**config.mk**
```make
export PLATFORM = asap7
export DESIGN_NAME = uc_seq
export DESIGN_NICKNAME = d
export VERILOG_FILES = /design/src/rtl/uc_seq.sv
export SDC_FILE = /design/constraint.sdc
export NUM_CORES = 1
export LEC_CHECK = 0
export BUFFER_PORTS_ARGS = -buffer_cell BUFx2_ASAP7_75t_R
export CAP_MARGIN = 20
export CELL_PAD_IN_SITES_DETAIL_PLACEMENT = 1
export CELL_PAD_IN_SITES_GLOBAL_PLACEMENT = 1
export CORE_MARGIN = 1
export CORE_UTILIZATION = 41
export CORNER = TC
export DETAILED_ROUTE_END_ITERATION = 7
export PLACE_DENSITY = 0.79
export SLEW_MARGIN = 40
export SYNTH_ARGS = -nofsm -noshare
export SYNTH_HDL_FRONTEND = slang
export SYNTH_SLANG_ARGS = --single-unit
```
**constraint.sdc**
```tcl
# times in ps, capacitances in fF
create_clock -name clk -period 300 [get_ports clk]
set_input_delay 60 -clock clk [delete_from_list [all_inputs] [get_ports clk]]
set_output_delay 60 -clock clk [all_outputs]
set_load 10 [all_outputs]
```
**src/rtl/uc_seq.sv**
```systemverilog
// uc_seq: control unit for the micro-core.
// Combinational decode in RUN, plus a RUN/HALT FSM with a sticky illegal flag and a retire counter.
module uc_seq (
   input  logic        clk,
   input  logic        reset,
   input  logic [5:0]  opcode,
   input  logic        z,
   output logic        s_inc,
   output logic        s_abs,
   output logic        s_inm,
   output logic        we3,
   output logic        wez,
   output logic [2:0]  op,
   output logic        halted,
   output logic        illegal,
   output logic [15:0] icount
);

   localparam logic [0:0] RUN  = 1'b0;
   localparam logic [0:0] HALT = 1'b1;

   logic [0:0]  state_q, state_d;
   logic        illegal_q, illegal_d;
   logic [15:0] icount_q, icount_d;

   logic [3:0]  dec;
   logic        jmp, stop, bad;
   logic        unused_lo;

   assign dec       = opcode[5:2];
   assign unused_lo = ^opcode[1:0];

   always_comb begin
      s_inc = 1'b1;
      s_abs = 1'b0;
      s_inm = 1'b0;
      we3   = 1'b0;
      wez   = 1'b0;
      op    = 3'b000;
      jmp   = 1'b0;
      stop  = 1'b0;
      bad   = 1'b0;
      if (!reset) begin
         jmp = 1'b0;
      end else if (state_q == HALT) begin
         jmp = 1'b1;
      end else begin
         unique case (1'b1)
            dec[3]: begin
               op  = dec[2:0];
               we3 = 1'b1;
               wez = 1'b1;
            end
            (dec == 4'b0000): begin
               s_inm = 1'b1;
               we3   = 1'b1;
            end
            (dec == 4'b0001): jmp = 1'b1;
            (dec == 4'b0010): jmp = z;
            (dec == 4'b0011): jmp = ~z;
            (dec == 4'b0100): s_inc = 1'b0;
            (dec == 4'b0101): begin
               jmp  = 1'b1;
               stop = 1'b1;
            end
            default: begin
               jmp = 1'b1;
               bad = 1'b1;
            end
         endcase
      end
      // Jump to the absolute field; HALT and illegal spin on their own address.
      if (jmp) begin
         s_inc = 1'b0;
         s_abs = 1'b1;
      end
   end

   always_comb begin
      state_d   = state_q;
      illegal_d = illegal_q;
      icount_d  = icount_q;
      if (state_q == RUN) begin
         if (icount_q != 16'hFFFF) icount_d = icount_q + 16'd1;
         if (stop || bad) state_d = HALT;
         if (bad) illegal_d = 1'b1;
      end
   end

   always_ff @(posedge clk or negedge reset) begin
      if (!reset) begin
         state_q   <= RUN;
         illegal_q <= 1'b0;
         icount_q  <= 16'd0;
      end else begin
         state_q   <= state_d;
         illegal_q <= illegal_d;
         icount_q  <= icount_d;
      end
   end

   assign halted  = (state_q == HALT);
   assign illegal = illegal_q;
   assign icount  = icount_q;

endmodule
```
After elaboration in Yosys (flattened, before gate mapping)

Index checks and enable logic that the tools add are counted.

Flip-flop bits (word level): 18
Bits in latches: 0
RAM bits: 0
Memory bits (read-only): 0
Output and inout port bits: 26
Logic and storage cells: 47
Memories kept: 0

$add $sub $neg: 1
Multipliers: 0
Div/mod/pow operators: 0
$lt $le $gt $ge: 0
Eq/ne operators: 6
Shifts and indexed selects: 0
Multiplexer cells: 28
Bitwise logic cells: 2
Reductions and logical operators: 7

Operators by type and width:

| cell                                                 | number |
|---|---|
| two-way mux 1 bit                                    | 24 |
| adder 16 x 1 -> 16 bit (second input constant)       | 1 |
| != test 16 bit (second input constant)               | 1 |
| two-way mux 3 bit                                    | 3 |
| equality test 4 x 2 -> 1 bit (second input constant) | 2 |
| equality test 4 x 3 -> 1 bit (second input constant) | 2 |
| OR reduction 7 bit                                   | 1 |
| equality test 4 x 1 -> 1 bit (second input constant) | 1 |
| zero test 4 bit                                      | 1 |
| AND reduction 2 bit                                  | 2 |
| case mux 1 bit (3 select lines)                      | 1 |
| OR reduction 3 bit                                   | 1 |
| NOT 1 bit                                            | 2 |
| OR reduction 2 bit                                   | 1 |
| logical OR 1 bit                                     | 1 |

Logic depth before layout (Yosys ltp)

Gate-level depths: netlist (run 1).

Depth in word-level cells: 8
Gate-level depth with buffers: 5
Mapped depth without buffers: 4

Worst setup path before layout (run 1)

OpenSTA, ideal clock, no wires.

Kind: register -> output
From: register state_q, in the netlist halted
To: output port s_inc
Data arrival time: 221.8 ps
Data required time: 240.0 ps
Setup slack: 18.2 ps
Cell stages (with the launch flop): 5
Path buffers: 1
Path through: DFFASRHQNx1 -> BUFx2 -> INVx1 -> NOR2x1 -> AO21x1

Word-level cells in the longest chain between the ends: 3

Ends and longest elaborated chain:

| element                | RTL line | RTL |
|---|---|---|
| from (decl)            | 22       | `logic [0:0] state_q, state_d;` |
| from (signal assigned) | 96       | `state_q <= state_d;` |
| two-way mux 1 bit      | 45       | `end else if (state_q == HALT) begin` |
| two-way mux 1 bit      | 43       | `if (!reset) begin` |
| two-way mux 1 bit *    | 73       | `if (jmp) begin` |
| to (decl)              | 8        | `output logic s_inc,` |

Every way passes the cells marked *; elsewhere a longest branch is shown, timed or not.

Final worst setup path (run 1)

From: register state_q, in the netlist halted
To: output port we3

Word-level cells in the longest chain between the ends: 2

Ends and longest elaborated chain:

| element           | RTL line | RTL |
|---|---|---|
| two-way mux 1 bit | 45       |  |
| two-way mux 1 bit | 43       |  |
| to (decl)         | 11       | `output logic we3,` |

Every way passes these cells.

==> results of run 1 <==
[layout make-up]
| cell class | count | area, sq um | share of cell area, % |
|---|---|---|---|
| inverter | 23 | 1.035 | 4.843 |
| tap | 44 | 1.283 | 6.003 |
| tie | 18 | 0.7873 | 3.683 |
| sequential | 18 | 6.823 | 31.92 |
| multi-input combinational | 66 | 7.582 | 35.47 |
| clock buffer | 4 | 0.3937 | 1.842 |
| timing repair buffer | 45 | 3.470 | 16.23 |
[sequential cells by signal, indices dropped and copies added (netlist names)]
name	flops
icount	16
halted	1
illegal	1
[cell usage in the layout, fill, tap and decap left out, types with 2 or more instances in the layout]
| cell type | netlist | final |
|---|---|---|
| TIEHIx1 | 1 | 18 |
| INVx1 | 22 | 21 |
| AND3x1 | 5 | 4 |
| BUFx2 | 3 | 35 |
| AO21x1 | 2 | 2 |
| BUFx3 | 0 | 13 |
| OR3x1 | 3 | 3 |
| DFFASRHQNx1 | 18 | 18 |
| XNOR2x2 | 4 | 4 |
| NOR3x1 | 2 | 2 |
| AND2x2 | 3 | 3 |
| AND4x2 | 4 | 4 |
| INVx2 | 1 | 2 |
| NOR2x1 | 10 | 10 |
| AND3x2 | 6 | 7 |
| OR4x2 | 2 | 2 |
| XNOR2x1 | 8 | 8 |
| AND5x1 | 2 | 2 |
| AOI21x1 | 4 | 4 |
| OR4x1 | 4 | 4 |
[logic make-up after synthesis]
family / synth area share (%)
AND/OR/NAND/NOR: 29.49
buffers and inverters: 8.756
flip-flops: 43.13
XOR/XNOR: 12.90
AO/OA/AOI/OAI: 5.438
other: 0.2765
[power groups by stage]
stage	registers, mW	logic (mW)	clock network (mW)
2_1_floorplan	0.0403	0.00545	0
3_3_place_gp	0.0403	0.0100	0
3_5_place_dp	0.0403	0.0102	0
4_1_cts	0.0389	0.0102	0.0438
5_1_grt	0.0388	0.0109	0.0459
6_report	0.0389	0.0102	0.0439
[final timing paths]
path	start	cells past startpoint	to	slack (ps)
setup / recovery	halted$_DFF_PN0_	3	we3	9
hold / removal	reset	1	icount[15]$_DFFE_PN0P_	7
setup reg to reg	icount[11]$_DFFE_PN0P_	4	icount[6]$_DFFE_PN0P_	25
hold reg to reg	icount[15]$_DFFE_PN0P_	1	icount[15]$_DFFE_PN0P_	63
max in group asynchronous	reset	2	icount[9]$_DFFE_PN0P_	235
min in group clk	opcode[5]	3	halted$_DFF_PN0_	36
[layer usage]
| metal | track usage, % | part of all wire, % | vias up |
|---|---|---|---|
| M7 | 0 | 0 | - |
| M6 | 0 | 0 | 0 |
| M5 | 1.869 | 2.4 | 0 |
| M4 | 2.396 | 9.2 | 16 |
| M3 | 13.49 | 53 | 57 |
| M2 | 13.41 | 35 | 658 |
| M1 | - | - | 459 |
[critical path, stage by stage, from the launching register on]
cell         delay (ps)
DFFASRHQNx1          79
AND5x1               48
OR2x2                22
BUFx2                36
[repair_timing]
action                                  CTS  global route
resized for setup                         0             2
endpoints found under the setup margin    0             1
setup buffers                             0             0
==> impl_metrics.yaml, run 1 <==
sta:
  finalCritPeriodShare_pct: 97.02
  max_freq_mhz: 3436
  hold_viol_final: 0
  fin_crit_ps: 291.0
  fin_ws_ps: 8.953
  tns_ps: 0
  whs_ps: 7.153
  grt_setup_unrepaired: "no"
  finalClockSkew_ps: 4.268
  slew_violations: 0
  finalSetupViolCount: 0
  worstMarginPinSlew_ps: 55.89
  relSlewSlack_pct: 82.54
detailed_routing:
  wl_per_cell_um: 1.500
  drc: 0
  drt-pass1-iter-count: 2
  route.m3.wl_um: 173
  wl_m4_um: 30
  wirelength_m2_um: 114
  viasPerCell: 5.459
  antenna_violating_nets_post_route: 0
  drt_iter0_markers: 19
  num_vias: 1190
  wl_um: 327
global_routing:
  grt_pass1_wl_um: 551
  gr-total-overflow: 0
  grt_pass1_vias: 1228
  grt_max_degree: 15
  grt_usage_pct: 6.388
floorplan:
  fp.dieH_um: 8.211
  core.rowCount: 22
  core_sq_um: 36.57
  die_area_sq_um: 67.42
  die_w_um: 8.211
  start_util_pct: 43.26
  boundaryPins: 35
clock_network:
  clkTransAtPathRegs_ps: 33
  clockRootBuffer: "BUFx2"
  hold_buffers: 0
  clkLatencyLatePin_ps: 46
  clockBufferDepth: 2
  clock_sinks: 18
  cts_tree: "built"
  cts-buffers-inserted: 3
  htreeDepth: 1
yosys:
  ys_seq_area_share_pct: 43.13
  synth_seq_cells: 18
  yosysTopAreaCell: "DFFASRHQNx1"
  synth_most_common_cell: "INVx1"
  ys.flop_type: "DFFASRHQNx1"
  async_reset_ff_share_pct: 100.0
  netlist_area_sq_um: 15.82
  syn_avg_cell_area_sq_um: 0.1412
  yosys-top-cells-count: "INVx1, DFFASRHQNx1, NOR2x1, XNOR2x1, AND3x2"
  yosysWarnings: 1
  yosys.area.top_type_share_pct: 43.13
  yosys-top-cells-area: "DFFASRHQNx1, XNOR2x1, INVx1, NOR2x1, XNOR2x2"
  yosys.cell_types.count: 27
  synthCells: 112
power:
  p_leak_nw: 18.62
  seqPwrFrac_pct: 41.8
  ir_worst_vdd_uv: 1869
  p_comb_share_pct: 11.0
  power.switching_uw: 29.89
  p_total_uw: 93.04
  power.density_nw_per_um2: 4353
  p_int_uw: 63.13
  p_clk_share_pct: 47.2
  switching_share_pct: 32.12
layout:
  final_core_util_pct: 58.45
  layout.nets: 184
  num_antenna_cells: 0
  area_delta_synth_final_pct: 35.12
  fill_cells: 300
  layout-drive-gt1-share_pct: 41.95
  stdcell_count: 218
  fin_area_sq_um: 21.37
place:
  dp_hpwl_um: 277.7
  post-place-cells: 214
  port_buffers: 32
  pre_cts_ws_ps: 24.03
  placed_area_sq_um: 20.95
  routabilityCongestion: 0.4905
setup_path:
  critical_path_class: "register to primary output"
  cp_max_fo: 5
  arrival_ps: 231
  critPathLaunchType: "register"
  endpoint_kind: "primary output"
  critPathRequiredTime_ps: 240
outcome:
  status: "completed"
hold_path:
  min_path_type: "input pin to asynchronous set/reset pin"
job:
  cap_violations: 0
(Power assumes the default switching activity.)
==> inputs of run 2 (changes only) <==
--- a/config.mk
+++ b/config.mk
@@ -5,12 +5,13 @@
 export SDC_FILE = /design/constraint.sdc
 export NUM_CORES = 1
 export LEC_CHECK = 0
+export ABC_AREA = 1
 export BUFFER_PORTS_ARGS = -buffer_cell BUFx2_ASAP7_75t_R
 export CAP_MARGIN = 20
 export CELL_PAD_IN_SITES_DETAIL_PLACEMENT = 1
 export CELL_PAD_IN_SITES_GLOBAL_PLACEMENT = 1
 export CORE_MARGIN = 1
-export CORE_UTILIZATION = 41
+export CORE_UTILIZATION = 42
 export CORNER = TC
 export DETAILED_ROUTE_END_ITERATION = 7
 export PLACE_DENSITY = 0.79
==> impl_metrics.yaml, run 2 <==
outcome:
  status: "completed"
layout:
  mostFrequentLayoutCell: "BUFx2"
  multi_input_area_sq_um: 11.01
  stdcell_count: 257
  largest_register_ffs: 16
  fill_cells: 339
  num_antenna_cells: 0
  area_delta_synth_final_pct: 27.26
  seq_area_sq_um: 6.823
  final_cell_mix: "BUFx2, INVx1, NAND2x1"
  final_core_util_pct: 56.33
  layout-drive-gt1-share_pct: 33.01
  layout.nets: 220
setup_path:
  endpoint_kind: "primary output"
  critPathRequiredTime_ps: 240
  crit_path_start: "halted$_DFF_PN0_"
  critical_path_class: "register to primary output"
  cp_max_fo: 3
  cp_common_cell: "BUFx3"
  crit_path_top_delay_cell: "DFFASRHQNx1"
  critPathLaunchType: "register"
  reg2reg_from: "icount[6]$_DFFE_PN0P_"
  critical_path.cell_chain: "BUFx3 > OAI21x1 > OA21x2 > AOI21x1 > BUFx3"
  arrival_ps: 228
  critical_path.max_stage_delay_ps: 72
detailed_routing:
  antenna_violating_nets_post_route: 0
  viasPerCell: 5.533
  drt_iter0_markers: 11
  wl_um: 416
  drt-pass1-iter-count: 4
  drc: 0
  wl_per_cell_um: 1.619
  num_vias: 1422
place:
  post-place-cells: 252
  dp_hpwl_um: 346.6
  routabilityCongestion: 0.5071
  pre_cts_ws_ps: 25.02
  port_buffers: 32
hold_path:
  min_path_type: "input pin to asynchronous set/reset pin"
clock_network:
  htreeDepth: 1
  clkTransAtPathRegs_ps: 31
  clockRootBuffer: "BUFx2"
  clock_sinks: 18
  cts-buffers-inserted: 3
  hold_buffers: 0
  clkLatencyLatePin_ps: 45
  clockBufferDepth: 2
  cts_tree: "built"
global_routing:
  gr-total-overflow: 0
  grt_pass1_vias: 1469
  grt_max_degree: 17
  grt_pass1_wl_um: 678
  grt_usage_pct: 7.034
sta:
  worstMarginPinSlew_ps: 107.7
  relSlewSlack_pct: 66.34
  grt_setup_unrepaired: "no"
  hold_viol_final: 0
  finalCritPeriodShare_pct: 95.91
  finalClockSkew_ps: 4.109
  fin_ws_ps: 12.26
  finalSetupViolCount: 0
  max_freq_mhz: 3475
  slew_violations: 0
  tns_ps: 0
  fin_crit_ps: 287.7
power:
  p_leak_nw: 18.60
  ir_worst_vdd_uv: 2742
  power.density_nw_per_um2: 11270
yosys:
  netlist_area_sq_um: 19.36
  yosysTopAreaCell: "DFFASRHQNx1"
  yosys-top-cells-area: "DFFASRHQNx1, NAND2x1, NOR2x1, OAI21x1, XOR2x2"
  synthCells: 150
  yosysWarnings: 1
  ys_seq_area_share_pct: 35.24
  synth_seq_cells: 18
  syn_avg_cell_area_sq_um: 0.1291
  yosys-top-cells-count: "INVx1, NAND2x1, NOR2x1, DFFASRHQNx1, OAI21x1"
  yosys.area.top_type_share_pct: 35.24
  ys.flop_type: "DFFASRHQNx1"
  async_reset_ff_share_pct: 100.0
  yosys.cell_types.count: 25
job:
  cap_violations: 0
floorplan:
  start_util_pct: 44.27
  fp.dieH_um: 8.789
  core.rowCount: 24
  die_w_um: 8.789
  core_sq_um: 43.74
  boundaryPins: 35
  die_area_sq_um: 77.25
[run 2: per-stage QoR]
stage | hold slack, ps | instance area, sq um | total power [mW]
after floorplan | 38.84 | 20.11 | 0.2147
final | 4.602 | 24.64 | 0.2777
after global placement | 58.52 | 24.23 | 0.2433
after global routing | 1.220 | 24.64 | 0.2883
after detailed placement | 58.62 | 24.23 | 0.2473
after CTS | 2.282 | 24.55 | 0.2798
[run 2: final timing paths]
check | slack [ps] | to | cells after the start
worst max-delay path | 12 | s_inc | 5
worst min-delay path | 5 | icount[12]$_DFFE_PN0P_ | 1
worst max register to register | 23 | icount[2]$_DFFE_PN0P_ | 7
worst min register to register | 62 | icount[15]$_DFFE_PN0P_ | 1
max in group asynchronous | 236 | illegal$_DFFE_PN0P_ | 2
min in group clk | 62 | icount[15]$_DFFE_PN0P_ | 1
[run 2: timing repair]
action	in CTS	in global routing
pin swaps	1	0
gates resized for setup	1	0
setup buffers	1	1
setup endpoints to repair	4	4
[run 2: layer usage]
layer | track usage [%] | up-vias | wire (um)
M1 | - | 561 | -
M2 | 13.12 | 776 | 140
M3 | 15.66 | 68 | 224
M4 | 2.466 | 17 | 34
M5 | 2.750 | 0 | 16
M6 | 0 | 0 | 0
M7 | 0 | - | 0
[run 2: final cells by class]
cell class	count	share of cell area (%)
tap	48	5.680
sequential	18	27.69
inverter	26	4.793
tie	18	3.195
multi-input combinational	102	44.67
clock buffer	3	0.8876
timing repair buffer	42	13.08
[run 2: critical path: cells and delay by family (launching register included)]
family | cells | cell delay [ps]
flip-flops | 1 | 72
AO/OA/AOI/OAI | 3 | 51
buffers and inverters | 2 | 59
[run 2: cells by family after synthesis]
| family | share of synthesized area (%) |
|---|---|
| AO/OA/AOI/OAI | 14.23 |
| XOR/XNOR | 8.283 |
| buffers and inverters | 7.681 |
| flip-flops | 35.24 |
| other | 0.2259 |
| AND/OR/NAND/NOR | 34.34 |
[run 2: power by group]
group          switching (mW)  internal (mW)
Combinational           0.106         0.0502
Clock                  0.0215         0.0105
Sequential             0.0192         0.0699
Total                   0.147          0.131
